File: src/rtl/info_uart_pkg.sv
// info_uart_pkg: ASCII constants, FSM state types and character classifiers shared by the info UART paths.
package info_uart_pkg;
  localparam logic [7:0] ASCII_0    = 8'h30;
  localparam logic [7:0] ASCII_9    = 8'h39;
  localparam logic [7:0] ASCII_SP   = 8'h20;
  localparam logic [7:0] ASCII_CR   = 8'h0D;
  localparam logic [7:0] ASCII_LF   = 8'h0A;
  localparam logic [7:0] ASCII_STAR = 8'h2A;
  typedef enum logic [1:0] {B_IDLE, B_START, B_DATA, B_STOP} byte_state_t;
  typedef enum logic [1:0] {P_SEP, P_NUM, P_DISC} parse_state_t;
  function automatic logic is_digit(input logic [7:0] c);
    return c >= ASCII_0 && c <= ASCII_9;
  endfunction
  function automatic logic is_sep(input logic [7:0] c);
    return c == ASCII_SP || c == ASCII_CR || c == ASCII_LF;
  endfunction
endpackage

File: src/rtl/uart_rx_byte.sv
// uart_rx_byte: 8N1 byte receiver with 2-flop input synchroniser and mid-bit sampling.
module uart_rx_byte #(
  parameter int CLKS_PER_BIT = 868
) (
  input  logic       clk,
  input  logic       rst,
  input  logic       rx,
  output logic [7:0] rxByte,
  output logic       byteValid,
  output logic       frameErr,
  output logic       rxBusy
);
  import info_uart_pkg::*;
  localparam int CW = $clog2(CLKS_PER_BIT);
  localparam logic [CW-1:0] LAST = CW'(CLKS_PER_BIT - 1);
  localparam logic [CW-1:0] HALF = CW'(CLKS_PER_BIT / 2 - 1);
  byte_state_t   r_state;
  logic [1:0]    r_sync;
  logic [CW-1:0] r_cnt;
  logic [2:0]    r_bit;
  logic          w_rx;
  assign w_rx = r_sync[1];
  always_ff @(posedge clk) begin
    if (rst) begin
      r_sync    <= 2'b11;
      r_state   <= B_IDLE;
      r_cnt     <= '0;
      r_bit     <= '0;
      rxByte    <= '0;
      byteValid <= 1'b0;
      frameErr  <= 1'b0;
      rxBusy    <= 1'b0;
    end else begin
      r_sync    <= {r_sync[0], rx};
      byteValid <= 1'b0;
      frameErr  <= 1'b0;
      r_cnt     <= r_cnt + 1'b1;
      case (r_state)
        B_IDLE: begin
          r_cnt <= '0;
          if (!w_rx) begin
            r_state <= B_START;
            rxBusy  <= 1'b1;
          end
        end
        B_START: if (r_cnt == HALF) begin
          r_cnt   <= '0;
          r_bit   <= '0;
          r_state <= w_rx ? B_IDLE : B_DATA;
          rxBusy  <= !w_rx;
        end
        B_DATA: if (r_cnt == LAST) begin
          r_cnt  <= '0;
          rxByte <= {w_rx, rxByte[7:1]};
          r_bit  <= r_bit + 1'b1;
          if (r_bit == 3'd7) r_state <= B_STOP;
        end
        default: if (r_cnt == LAST) begin
          r_state   <= B_IDLE;
          rxBusy    <= 1'b0;
          byteValid <= w_rx;
          frameErr  <= !w_rx;
        end
      endcase
    end
  end
endmodule

File: src/rtl/info_uart_rx.sv
// info_uart_rx: UART receiver that parses whitespace-separated ASCII decimal tokens into 8-bit values.
module info_uart_rx #(
  parameter int CLK_FREQ   = 100000000,
  parameter int BAUD       = 115200,
  parameter int MAX_DIGITS = 3
) (
  input  logic       clk,
  input  logic       uartRxRst,
  input  logic       uartRx,
  input  logic       rxClear,
  output logic [7:0] numData,
  output logic       numValid,
  output logic [7:0] numCount,
  output logic       ovfErr,
  output logic       charErr,
  output logic       frameErr,
  output logic       rxBusy
);
  import info_uart_pkg::*;
  localparam int NW = $clog2(MAX_DIGITS + 2);
  parse_state_t r_state;
  logic [11:0]  r_acc;
  logic [NW-1:0] r_nd;
  logic [7:0]   w_byte;
  logic         w_byte_valid;
  logic [11:0]  w_next;
  logic         w_ovf;
  uart_rx_byte #(.CLKS_PER_BIT(CLK_FREQ / BAUD)) u_byte (
    .clk(clk), .rst(uartRxRst), .rx(uartRx), .rxByte(w_byte),
    .byteValid(w_byte_valid), .frameErr(frameErr), .rxBusy(rxBusy)
  );
  // 12 bits hold 255*10+9 without wrapping, so the >255 test is exact
  assign w_next = r_acc * 12'd10 + {8'd0, w_byte[3:0]};
  assign w_ovf  = w_next > 12'd255 || int'(r_nd) >= MAX_DIGITS;
  always_ff @(posedge clk) begin
    if (uartRxRst) begin
      r_state  <= P_SEP;
      r_acc    <= '0;
      r_nd     <= '0;
      numData  <= '0;
      numValid <= 1'b0;
      numCount <= '0;
      ovfErr   <= 1'b0;
      charErr  <= 1'b0;
    end else begin
      numValid <= 1'b0;
      ovfErr   <= 1'b0;
      charErr  <= 1'b0;
      if (rxClear) begin
        r_state  <= P_SEP;
        r_acc    <= '0;
        r_nd     <= '0;
        numCount <= '0;
      end else if (w_byte_valid) begin
        case (r_state)
          P_SEP: if (is_digit(w_byte)) begin
            r_acc   <= {8'd0, w_byte[3:0]};
            r_nd    <= NW'(1);
            r_state <= P_NUM;
          end else if (!is_sep(w_byte)) begin
            charErr <= 1'b1;
            r_state <= P_DISC;
          end
          P_NUM: if (is_digit(w_byte)) begin
            r_acc   <= w_next;
            r_nd    <= r_nd + 1'b1;
            ovfErr  <= w_ovf;
            r_state <= w_ovf ? P_DISC : P_NUM;
          end else if (is_sep(w_byte)) begin
            numValid <= 1'b1;
            numData  <= r_acc[7:0];
            numCount <= numCount + 1'b1;
            r_state  <= P_SEP;
          end else begin
            charErr <= 1'b1;
            r_state <= P_DISC;
          end
          default: if (is_sep(w_byte)) r_state <= P_SEP;
        endcase
      end
    end
  end
endmodule
File: config.mk
export PLATFORM = asap7
export DESIGN_NAME = info_uart_rx
export DESIGN_NICKNAME = d
export VERILOG_FILES = /design/src/rtl/info_uart_pkg.sv /design/src/rtl/uart_rx_byte.sv /design/src/rtl/info_uart_rx.sv
export SDC_FILE = /design/constraint.sdc
export NUM_CORES = 1
export LEC_CHECK = 0
export ABC_AREA = 0
export BUFFER_PORTS_ARGS = -buffer_cell BUFx2_ASAP7_75t_R
export CAP_MARGIN = 20
export CORE_ASPECT_RATIO = 2
export CORE_MARGIN = 1
export CORE_UTILIZATION = 58
export CORNER = WC
export CTS_BUF_LIST = BUFx16f_ASAP7_75t_R
export CTS_CLUSTER_SIZE = 14
export DETAILED_ROUTE_END_ITERATION = 10
export PLACE_DENSITY = 0.78
export SYNTH_ARGS = -nofsm -noshare
export SYNTH_HDL_FRONTEND = slang
export SYNTH_SLANG_ARGS = --single-unit
export TNS_END_PERCENT = 10
File: constraint.sdc
# times in ps, capacitances in fF
create_clock -name clk -period 760 [get_ports clk]
set_input_delay 38 -clock clk [delete_from_list [all_inputs] [get_ports clk]]
set_output_delay 38 -clock clk [all_outputs]
set_load 10 [all_outputs]
==> summary by stage, run 1 <==
Logic synthesis
The area of the mapped netlist is a little under 60 um2. The number of instances in the synthesized netlist is 480. The fraction of registers with async set or reset after synthesis is 0%. After synthesis, the cell types taking the most area are DFFHQNx1_ASAP7_75t_R (31%), OA211x2_ASAP7_75t_R (5.3%), XNOR2x2_ASAP7_75t_R (5.1%), NAND2x1_ASAP7_75t_R (5.0%), OR3x1_ASAP7_75t_R (4.3%). Dividing the synthesized area by the synthesized cell count gives 0.124 um2. The flip-flop and latch count after synthesis is 63. The largest total area in the synthesized netlist belongs to DFFHQNx1_ASAP7_75t_R.

For this run, the register share of the synthesized area comes to a little under a third. The post-synthesis cell type count is 47. The share of the synthesized area in the top cell type is between 30% and 40%. The post-synthesis net count is 487. The number of warning messages in the yosys log is 1.

In the synthesized netlist the dominant register cell turns out to be DFFHQNx1_ASAP7_75t_R.

Routing
The total M4 wirelength after detailed routing is 56 um. For this run, the detailed router's first-pass iteration total came to 4. The routed length on M3 is 623 um. Dividing the detail-routed wire length by the instance count gives 1.79 um. The detail route stage leaves a number of antenna-violating nets equal to 0. The final route contains 3932 vias. The remaining routing DRC violations is 0. The detailed-routing wirelength on M2 is 320 um. The number of violations reported at the end of detailed-routing iteration 0 is 125.

Dividing the detail-routed via count by the number of cells gives 6.76. The total wire length is 1040 um.

Power
Summed over all cells, the static leakage comes to 920 nW. IR analysis of the VDD net gives a maximum drop of around 1.5 mV. The ratio of total power to cell area is between 3000 and 4000 nW/um2.

Timing
The final setup violation count is 0. The clock period minus final worst setup slack is just under 700 ps. The worst max-slew margin expressed relative to the limit is 15.1%. The final critical path takes up 90.2% of the cycle. The transition at the pin with the smallest max-transition slack is ~270 ps.

The post-layout worst setup margin is 74.7 ps. Between clock sinks in the finished design, the worst skew comes to 5.89 ps. The final max-slew violation count is 0.

Final hold analysis gives a worst-case slack of 10.9 ps. Setup repair after global routing left no endpoint under its margin. The final hold violation count is 0.

The summed negative setup slack over all endpoints is 0 ps. The highest clock rate is 1.46 GHz.

Critical path
The launching element type of the critical path is a flip-flop. The worst path arrival time is around 730 ps. The path type of the worst setup path is flip-flop to flip-flop. The standard cell with the maximum stage delay on the critical path is DFFHQNx1_ASAP7_75t_R. In this run the worst path has a maximum fanout of 5. The critical path's most frequent cell is XNOR2x2_ASAP7_75t_R. For the worst setup path, the data required time is 801 ps.

The worst setup path is captured at a flip-flop. The critical path goes through XNOR2x2 > OR3x1 > FAx1 > XNOR2x2 > XNOR2x1 > XNOR2x2 > AND2x2 > AND3x2 > AND4x1 > AO221x1 > OA211x2. The delay of the slowest critical-path stage is roughly 95 ps.

Clocking
The largest buffer count on any clock path is 2. The clock latency reported for the late side of the worst-skew pair is between 60 and 70 ps. The count of hold-fix buffers inserted at cts is 0. The H-tree was split into 3 levels. The count of instances resized after the clock tree is built is 0. After clock tree synthesis, the clock-pin slew on the worst setup and hold paths is about 14 ps.

The number of clock sinks seen by CTS is 63. The number of buffers inserted during clock tree synthesis is 9. Once the clock tree was built, the setup fixing pass inserted 0 buffers. In this run the clock root is driven by a BUFx16f_ASAP7_75t_R.

The TritonCTS clock tree is done.

Floorplanning
25 I/O pins were placed. The die extent in x is 9.16 um. The initialized floorplan defines 52 standard-cell rows. The effective utilization at floorplan is 59.4%. The die is 16.3 um tall. The floorplan die area is 149 um2.

The core region area is 100 um2.

Global routing
For this run the aggregate overflow at the end of global routing stands at 0. The first global-routing pass estimated approximately 1700 um of wire. Entering global routing, the biggest net connects 28 pins. The number of global-route vias before repair is 3885. The global-route usage over all layers is 8.67%.

Cells and area
The count of filler cells inserted in the layout is 520. The top cell types in the final layout, fill and taps aside, are DFFHQNx1_ASAP7_75t_R (63), INVx1_ASAP7_75t_R (56), NAND2x1_ASAP7_75t_R (34). Once layout is complete, the utilization of the core stands at 64.6%.

The final antenna diode count is 0. The count of nets after finishing is 480. The post-route netlist has 35.1% of its cells at a drive strength greater than 1. Leaving out fill and tap cells, the most frequent cell in the layout is DFFHQNx1_ASAP7_75t_R. The area added between synthesis and finish is 8.88%. Once layout is complete, the cells apart from fillers number roughly 580.

Placement
The number of buffer cells added on primary ports is 24. After detailed placement, the design holds a cell count of 566. The wire-length estimate of the detail-placed layout is approximately 790 um. The post-place setup slack is 76.8 ps. The congestion estimate from routability-driven global placement came to 0.615.

Run
The tool flagged a number of max-cap violations equal to 0.

Hold path
The kind of path behind the tightest hold check is input pin to flip-flop.

Run status
The flow ran to the end, and the final reports show no timing, DRC or antenna violations.
area by class of cell:
class | count | area [um2] | share of cell area (%)
Multi-Input combinational cell | 315 | 34.6 | 53.5
Inverter | 57 | 2.54 | 3.92
Tap cell | 104 | 3.03 | 4.69
Sequential cell | 63 | 18.4 | 28.4
Timing Repair Buffer | 27 | 1.97 | 3.04
Clock inverter | 5 | 0.627 | 0.969
Clock buffer | 11 | 3.53 | 5.45
critical path: cells and delay by family, from the launching register on:
family,cells,cell delay [ps]
AO/OA/AOI/OAI,2,81
XOR/XNOR,4,228
adder cells (fa/ha/maj),1,59
flip-flops,1,95
AND/OR/NAND/NOR,4,197
kinds of logic (layout without fill, tap and decap cells):
group                    count (synthesis)  after routing  synth area share (%)
flip-flops                              63             63                  30.9
buffers and inverters                  102            100                  10.8
AO/OA/AOI/OAI                          103            103                  20.6
AND/OR/NAND/NOR                        176            176                  27.7
adder cells (fa/ha/maj)                  4              4                  1.25
XOR/XNOR                                32             32                  8.74
worst paths after layout:
path / to / slack [ps] / from / depth (start not counted)
hold / removal: u_byte.r_sync[0]$_SDFF_PP1_ / 11 / uartRx / 2
setup reg to reg: r_state[0]$_SDFFE_PP0P_ / 75 / r_acc[1]$_SDFFE_PP0P_ / 11
setup / recovery: r_state[0]$_SDFFE_PP0P_ / 75 / r_acc[1]$_SDFFE_PP0P_ / 11
hold reg to reg: u_byte.r_sync[1]$_SDFF_PP1_ / 70 / u_byte.r_sync[0]$_SDFF_PP1_ / 1
synthesized netlist by cell type, types with 6 or more instances:
| cell | n |
|---|---|
| AND3x1_ASAP7_75t_R | 20 |
| OA211x2_ASAP7_75t_R | 27 |
| BUFx2_ASAP7_75t_R | 34 |
| NAND2x1_ASAP7_75t_R | 34 |
| AND4x1_ASAP7_75t_R | 8 |
| BUFx6f_ASAP7_75t_R | 7 |
| OA21x2_ASAP7_75t_R | 14 |
| AO21x1_ASAP7_75t_R | 17 |
| XNOR2x2_ASAP7_75t_R | 19 |
| INVx1_ASAP7_75t_R | 55 |
| OR3x1_ASAP7_75t_R | 29 |
| OR2x2_ASAP7_75t_R | 13 |
| AOI21x1_ASAP7_75t_R | 9 |
| OAI21x1_ASAP7_75t_R | 9 |
| NOR2x1_ASAP7_75t_R | 20 |
| DFFHQNx1_ASAP7_75t_R | 63 |
| AND2x2_ASAP7_75t_R | 28 |
| OR4x1_ASAP7_75t_R | 6 |
| XOR2x2_ASAP7_75t_R | 9 |
through the flow:
step	power, W	cell area, um2
after floorplan	0.0000844	59.4
after detailed placement	0.0000848	60.5
after CTS	0.000202	64.7
after global routing	0.000204	64.7
final	0.000201	64.7
after global placement	0.0000848	60.5
sequential cells by signal, summed over array words and instances (netlist names), 3 cells and up:
| signal | cells |
|---|---|
| u_byte.rxByte | 8 |
| r_acc | 11 |
| numCount | 8 |
| r_nd | 3 |
| numData | 8 |
| u_byte.r_bit | 3 |
| u_byte.r_cnt | 10 |
report_power, final:
group / total, W / switching (W) / internal [W] / leakage, nW
clock: 0.000118 / 0.0000377 / 0.0000798 / 84.3
sequential: 0.0000790 / 0.000000407 / 0.0000785 / 160
combinational: 0.00000387 / 0.00000210 / 0.00000109 / 676
total: 0.000201 / 0.0000402 / 0.000159 / 920
per-layer routing:
| metal | vias up | global-route usage, % | share of wire [%] |
|---|---|---|---|
| M1 | 1590 | - | - |
| M2 | 2146 | 14.4 | 31 |
| M3 | 161 | 21.8 | 60 |
| M4 | 35 | 1.66 | 5.4 |
| M5 | 0 | 3.44 | 3.8 |
| M6 | 0 | 0 | 0 |
| M7 | - | 0 | 0 |
Power figures use the tool's default switching activity.
==> inputs of run 2 (changes only) <==
Settings changed: CTS_BUF_LIST BUFx16f_ASAP7_75t_R to default.
Clock period 760 ps to 800 ps, I/O delays scaled along.
==> run 2 against run 1 <==
Net effect: critical endpoint unchanged; maximum frequency shrank 1.0%; wire length rose by 1.4%; via count increased by 0.25%; register-to-register slack improved by 33 ps; clock skew grew 0.57 ps; combinational power about the same.
==> summary by stage, run 2 (synthesis results as in run 1) <==
Cells and area
The final antenna diode count is 0 (unchanged). The leading cell type in the layout, fill and taps excluded is DFFHQNx1_ASAP7_75t_R. The register with the highest flop count is r_acc.

The area growth from synthesis to layout is 4.84%. The count of nets after finishing is 481 (+0.21%). The share of final-layout standard cells stronger than drive strength 1 is 35.5% (+0.34 points). Leaving out fill and tap cells, the most frequent cells in the layout are DFFHQNx1_ASAP7_75t_R (63), INVx1_ASAP7_75t_R (55), NAND2x1_ASAP7_75t_R (34). The largest registers in the layout are r_acc (11), u_byte.r_cnt (10).

The flip-flop count of the largest register after layout was 11 (unchanged).

Floorplanning
The core region area is 100 um2 (unchanged). The effective utilization at floorplan is 59.4% (unchanged). The number of placed I/O pins is 25 (unchanged). The die extent in x is 9.16 um (unchanged). The floorplan die area is 149 um2 (unchanged). The number of cell rows is 52 (unchanged). The floorplan die height is 16.3 um (unchanged).

Timing
Setup repair after global routing left no endpoint under its margin. The final max-slew violation count was 0 (unchanged). The highest clock rate was 1.44 GHz (-1.0%). The final setup violation count is 0 (unchanged).

The worst max-slew margin expressed relative to the limit is 14.6% (-0.53 points). The final hold violation count is 0 (unchanged). The summed negative setup slack over all endpoints is 0 ps (unchanged). The transition at the pin with the smallest max-transition slack is 273 ps (+1.68 ps). The largest clock skew in the final design was 6.45 ps (+0.566 ps). The share of the cycle needed by the critical path after routing is 86.5% (-3.6 points). The clock period minus final worst setup slack came to 692 ps (+7.02 ps).

Critical path
On the critical path, the stage with the largest delay is an instance of DFFHQNx1_ASAP7_75t_R. The category of the worst setup path capture point is a flip-flop. The delay of the slowest critical-path stage is 101 ps (+6 ps). The critical path is of the flip-flop to flip-flop type. Walking the worst path, the cells encountered are XNOR2x2 > OR3x1 > FAx1 > XNOR2x2 > XNOR2x1 > XNOR2x2 > AND2x2 > AND3x2 > AND4x1 > AO221x1 > OA211x2. The peak fanout along the critical path is 5 (unchanged). The worst endpoint required time is 870 ps (+69 ps). The register-to-register path setup slack is 108 ps (+33 ps). The launching element type of the critical path is a flip-flop. The worst path arrival time is 762 ps (+36 ps). The most numerous cell type found on the critical path is XNOR2x2_ASAP7_75t_R.

Power
The final total power is 0.000131 W (-35%). The ratio of total power to cell area is 2100 nW/um2 (-32%). The static power due to leakage is 864 nW (-6.1%). The peak ir drop on the vdd network is 0.560 mV (-63%).

Routing
The total wire length is 1050 um (+1.4%). The via count came to 3942 (+0.25%). The remaining routing DRC violations is 0 (unchanged).

The average vias per placed instance is 6.76 (about the same). The number of violations reported at the end of detailed-routing iteration 0 came to 53 (-58%). The count of antenna-violating nets left after detailed routing is 0 (unchanged). The routed wire length per instance was 1.81 um (+1.3%). The first-pass iteration count of the detailed router is 4 (unchanged).

Placement
The sum of net half-perimeters after detailed placement is 815 um (+2.6%). The number of buffer cells added on primary ports is 24 (unchanged). The weighted congestion at the end of routability-driven global placement is 0.596 (-3.1%).

Global routing
The number of global-route vias before repair is 3814 (-1.8%). The pin count of the biggest net entering global routing is 28 (unchanged). The global-route wire length before repair is 1710 um (+0.88%). The global-route usage over all layers is 8.87% (+0.20 points). The total grt overflow is 0 (unchanged).

Clocking
The number of buffers inserted during clock tree synthesis was 9 (unchanged). The number of clock sinks seen by CTS was 63 (unchanged). The largest buffer count on any clock path is 2 (unchanged).

The clock latency reported for the late side of the worst-skew pair came to 92 ps (+26 ps). The TritonCTS clock tree is done. The post-CTS setup buffer count came to 0 (unchanged). The CTS clock-pin slew for the worst setup and hold paths is 32 ps (+17 ps). The root buffer cell chosen for the clock tree is BUFx4_ASAP7_75t_R. The number of levels in the clock H-tree is 3 (unchanged).

Run status
The flow ran to the end, and the final reports show no timing, DRC or antenna violations.

Run
The max-capacitance violation count is 0 (unchanged).

Hold path
The kind of path behind the tightest hold check is input pin to flip-flop.
-- run 2: changes by cell type in the layout (fill, tap and decap cells not counted), sizes merged --
cell / delta
BUF: +2
CKINVDC: -1
-- run 2: path summary, 6_finish.rpt --
path | startpoint | end | depth (start not counted)
min | uartRx | u_byte.r_sync[0]$_SDFF_PP1_ | 3
max reg2reg | r_acc[1]$_SDFFE_PP0P_ | r_state[0]$_SDFFE_PP0P_ | 11
min reg2reg | u_byte.r_sync[0]$_SDFF_PP1_ | u_byte.r_sync[1]$_SDFF_PP1_ | 1
max | r_acc[1]$_SDFFE_PP0P_ | r_state[0]$_SDFFE_PP0P_ | 11
-- run 2: stage by stage --
stage | worst slack, ps | area, um2 | utilization, % | hold slack [ps] | cells
floorplan | 119 | 59.4 | - | 56.4 | 480
global placement | 125 | 60.5 | 60.4 | 69.0 | 565
detailed placement | 115 | 60.5 | 60.4 | 70.2 | 565
CTS | 111 | 62.3 | 62.2 | 5.57 | 583
global route | 90.0 | 62.3 | 62.2 | 1.82 | 583
finish | 108 | 62.3 | 62.2 | 7.66 | 583
-- run 2: cell type report --
type                       instances  area (um2)
clock buffer                      12        1.36
fill                             574        37.8
tap                              104        3.03
timing repair buffer              28        2.04
multi-input combinational        315        34.6
inverter                          57        2.54
clock inverter                     4       0.321
sequential                        63        18.4
-- run 2: timing repair --
item                                    CTS  global route
gates resized for setup                   0             0
endpoints found under the setup margin    0             0
hold buffers                              2             0
hold endpoints to repair                  3             0
-- run 2: worst max-delay path, delay by kind of cell, from the launching register on --
family	cells	cell delay (ps)
AO/OA/AOI/OAI	2	82
XOR/XNOR	4	229
adder cells (fa/ha/maj)	1	61
flip-flops	1	101
AND/OR/NAND/NOR	4	198
-- run 2: report_power, final --
group / switching [W] / total, W / internal [W]
Combinational: 0.00000205 / 0.00000386 / 0.00000114
Clock: 0.0000275 / 0.0000528 / 0.0000253
Sequential: 0.000000404 / 0.0000740 / 0.0000735
-- run 2: metal layers --
metal	share of wire, %	track usage, %	wire [um]	vias up
M1	-	-	-	1592
M6	0	0	0	0
M7	0	0	0	-
M5	3.6	3.47	38	0
M2	31	14.6	324	2155
M3	60	22.2	637	164
M4	5.0	1.96	53	31
==> inputs of run 3 (changes only) <==
==> constraint.sdc (replaced) <==
# times in ps, capacitances in fF
create_clock -name clk -period 800 [get_ports clk]
set_input_delay 120 -clock clk [delete_from_list [all_inputs] [get_ports clk]]
set_output_delay 120 -clock clk [all_outputs]
set_load 10 [all_outputs]
==> run 3 against run 2 <==
Net effect: clock-buffer cell count unchanged; via count is essentially flat; clock skew grew 0.16 ps; sequential share of layout area rose by 0.069 points; power decreased by 0.14%; wire length about the same; worst setup slack got worse by 1.2 ps; non-clock buffer count fell by 2; critical path depth unchanged; design area shrank 0.23%; register-to-register slack hardly changed; maximum frequency is 0.18% lower; critical path type unchanged; critical endpoint unchanged.
==> summary by stage, run 3 (synthesis results as in run 1) <==
Run status
The run finished with clean final reports.

Timing
The largest clock skew in the final design was 6.61 ps (+0.160 ps). The worst max-slew margin expressed relative to the limit was 14.7% (+0.099 points). The final setup violation count is 0 (unchanged).

The share of the cycle needed by the critical path after routing was 86.7% (+0.15 points). The summed negative setup slack over all endpoints is 0 ps (unchanged). The final max-slew violation count is 0 (unchanged).

The final hold violation count is 0 (unchanged). The clock period minus final worst setup slack is 694 ps (+1.23 ps). The transition at the pin with the smallest max-transition slack came to 273 ps (-0.316 ps). The highest clock rate was 1.44 GHz (-0.18%). Setup repair after global routing left no endpoint under its margin.

Power
The ratio of total power to cell area is 2100 nW/um2 (about the same). The peak ir drop on the vdd network was 0.560 mV (about the same). The static power due to leakage is 862 nW (-0.22%).

Cells and area
The flip-flop count of the largest register after layout came to 11 (unchanged). The area added between synthesis and finish is 4.59%. The final core utilization is 62.1% (-0.15 points). Leaving out fill and tap cells, the most frequent cell in the layout is DFFHQNx1_ASAP7_75t_R. The register with the highest flop count is r_acc. The count of filler cells inserted in the layout came to 573 (-0.17%).

The final antenna diode count came to 0 (unchanged). The largest registers in the layout are r_acc (11), u_byte.r_cnt (10). The number of standard cells in the final layout excluding fillers came to 581 (-0.34%). The share of final-layout standard cells stronger than drive strength 1 is 35.2% (-0.27 points).

The count of nets after finishing is 479 (-0.42%). Leaving out fill and tap cells, the most frequent cells in the layout are DFFHQNx1_ASAP7_75t_R (63), INVx1_ASAP7_75t_R (55), NAND2x1_ASAP7_75t_R (34).

Critical path
The gate family responsible for the most delay along the worst path is XOR/XNOR gates. The delay of the slowest critical-path stage came to 101 ps (about the same). The most numerous cell type found on the critical path is XNOR2x2_ASAP7_75t_R. The worst setup path is launched from a flip-flop. The standard cell with the maximum stage delay on the critical path is DFFHQNx1_ASAP7_75t_R. The worst endpoint required time is 870 ps (about the same). The number of buffers and inverters on the critical path is 0 (unchanged). The critical path goes through XNOR2x2 > OR3x1 > FAx1 > XNOR2x2 > XNOR2x1 > XNOR2x2 > AND2x2 > AND3x2 > AND4x1 > AO221x1 > OA211x2. The path type of the worst setup path is flip-flop to flip-flop. The peak fanout along the critical path is 5 (unchanged). The worst path arrival time is 764 ps (about the same). The worst setup path is captured at a flip-flop.

Routing
The first-pass iteration count of the detailed router is 4 (unchanged). The average vias per placed instance came to 6.78 (+0.27%). The detailed-routing wirelength on M2 was 320 um (-1.2%).

The total wire length is 1050 um (about the same). The routed wire length per instance is 1.81 um (+0.25%). The remaining routing DRC violations is 0 (unchanged).

The routed length on M3 came to 640 um (+0.47%). The via count is 3939 (-0.076%). The count of antenna-violating nets left after detailed routing is 0 (unchanged).

The number of violations reported at the end of detailed-routing iteration 0 is 60 (+13%). The total M4 wirelength after detailed routing is 54 um (+1.9%).

Floorplanning
The effective utilization at floorplan is 59.4% (unchanged). The number of placed I/O pins came to 25 (unchanged). The core region area is 100 um2 (unchanged). The floorplan die area is 149 um2 (unchanged).

The die extent in x is 9.16 um (unchanged). The number of cell rows was 52 (unchanged). The floorplan die height came to 16.3 um (unchanged).

Clocking
The TritonCTS clock tree is done. The count of hold-fix buffers inserted at cts is 0 (-2). The number of levels in the clock H-tree was 3 (unchanged). The count of instances resized after the clock tree is built was 0 (unchanged).

The cell sitting at the root of the clock tree is a BUFx4_ASAP7_75t_R. The number of clock sinks seen by CTS is 63 (unchanged). The clock latency reported for the late side of the worst-skew pair was 92 ps (about the same). The post-CTS setup buffer count came to 0 (unchanged). The largest buffer count on any clock path is 2 (unchanged). The CTS clock-pin slew for the worst setup and hold paths was 32 ps (about the same). The number of buffers inserted during clock tree synthesis was 9 (unchanged).

Placement
The cell count after placement is 565 (unchanged). The number of buffer cells added on primary ports was 24 (unchanged). The sum of net half-perimeters after detailed placement is 815 um (unchanged). The weighted congestion at the end of routability-driven global placement was 0.596 (unchanged).

Global routing
The number of global-route vias before repair came to 3814 (unchanged). The pin count of the biggest net entering global routing came to 28 (unchanged). The global-route wire length before repair is 1710 um (unchanged).

The global-route usage over all layers came to 8.87% (unchanged). The total grt overflow came to 0 (unchanged).

Hold path
The kind of path behind the tightest hold check is input pin to flip-flop.

Run
The max-capacitance violation count was 0 (unchanged).
run 3: layer usage:
metal	global-route usage, %	part of all wire, %
M3	22.2	61
M5	3.47	3.6
M7	0	0
M4	1.96	5.1
M2	14.6	30
M6	0	0
run 3: power breakdown:
part	switching, W	internal [W]
clock	0.0000274	0.0000253
sequential	0.000000401	0.0000735
combinational	0.00000202	0.00000104
run 3: cell type report:
cell class | count | area, um2 | share of cell area, %
clock buffer | 12 | 1.36 | 2.18
inverter | 57 | 2.54 | 4.08
clock inverter | 4 | 0.321 | 0.516
tap | 104 | 3.03 | 4.88
multi-input combinational | 315 | 34.6 | 55.7
timing repair buffer | 26 | 1.90 | 3.05
sequential | 63 | 18.4 | 29.6
run 3: worst paths after layout:
| check | from | to | slack [ps] | cells past startpoint |
|---|---|---|---|---|
| setup / recovery | r_acc[1]$_SDFFE_PP0P_ | r_state[0]$_SDFFE_PP0P_ | 106 | 11 |
| hold / removal | uartRx | u_byte.r_sync[0]$_SDFF_PP1_ | 61 | 2 |
| setup reg to reg | r_acc[1]$_SDFFE_PP0P_ | r_state[0]$_SDFFE_PP0P_ | 106 | 11 |
| hold reg to reg | u_byte.r_sync[0]$_SDFF_PP1_ | u_byte.r_sync[1]$_SDFF_PP1_ | 70 | 1 |
run 3: worst reg2reg max path, stage delays in order, from the launching register on:
cell and delay, ps:
DFFHQNx1_ASAP7_75t_R 101, XNOR2x2_ASAP7_75t_R 75, OR3x1_ASAP7_75t_R 54, FAx1_ASAP7_75t_R 61, XNOR2x2_ASAP7_75t_R 73, XNOR2x1_ASAP7_75t_R 33
XNOR2x2_ASAP7_75t_R 49, AND2x2_ASAP7_75t_R 33, AND3x2_ASAP7_75t_R 52, AND4x1_ASAP7_75t_R 59, AO221x1_ASAP7_75t_R 44, OA211x2_ASAP7_75t_R 39
run 3: through the flow:
step,worst slack [ps],hold slack (ps),area [um2],power (W)
after floorplan,119,67.4,59.4,0.0000802
after global placement,125,69.0,60.5,0.0000806
after detailed placement,115,70.2,60.5,0.0000806
after CTS,111,59.7,62.1,0.000131
after global routing,90.0,55.4,62.1,0.000133
final,106,61.3,62.1,0.000130
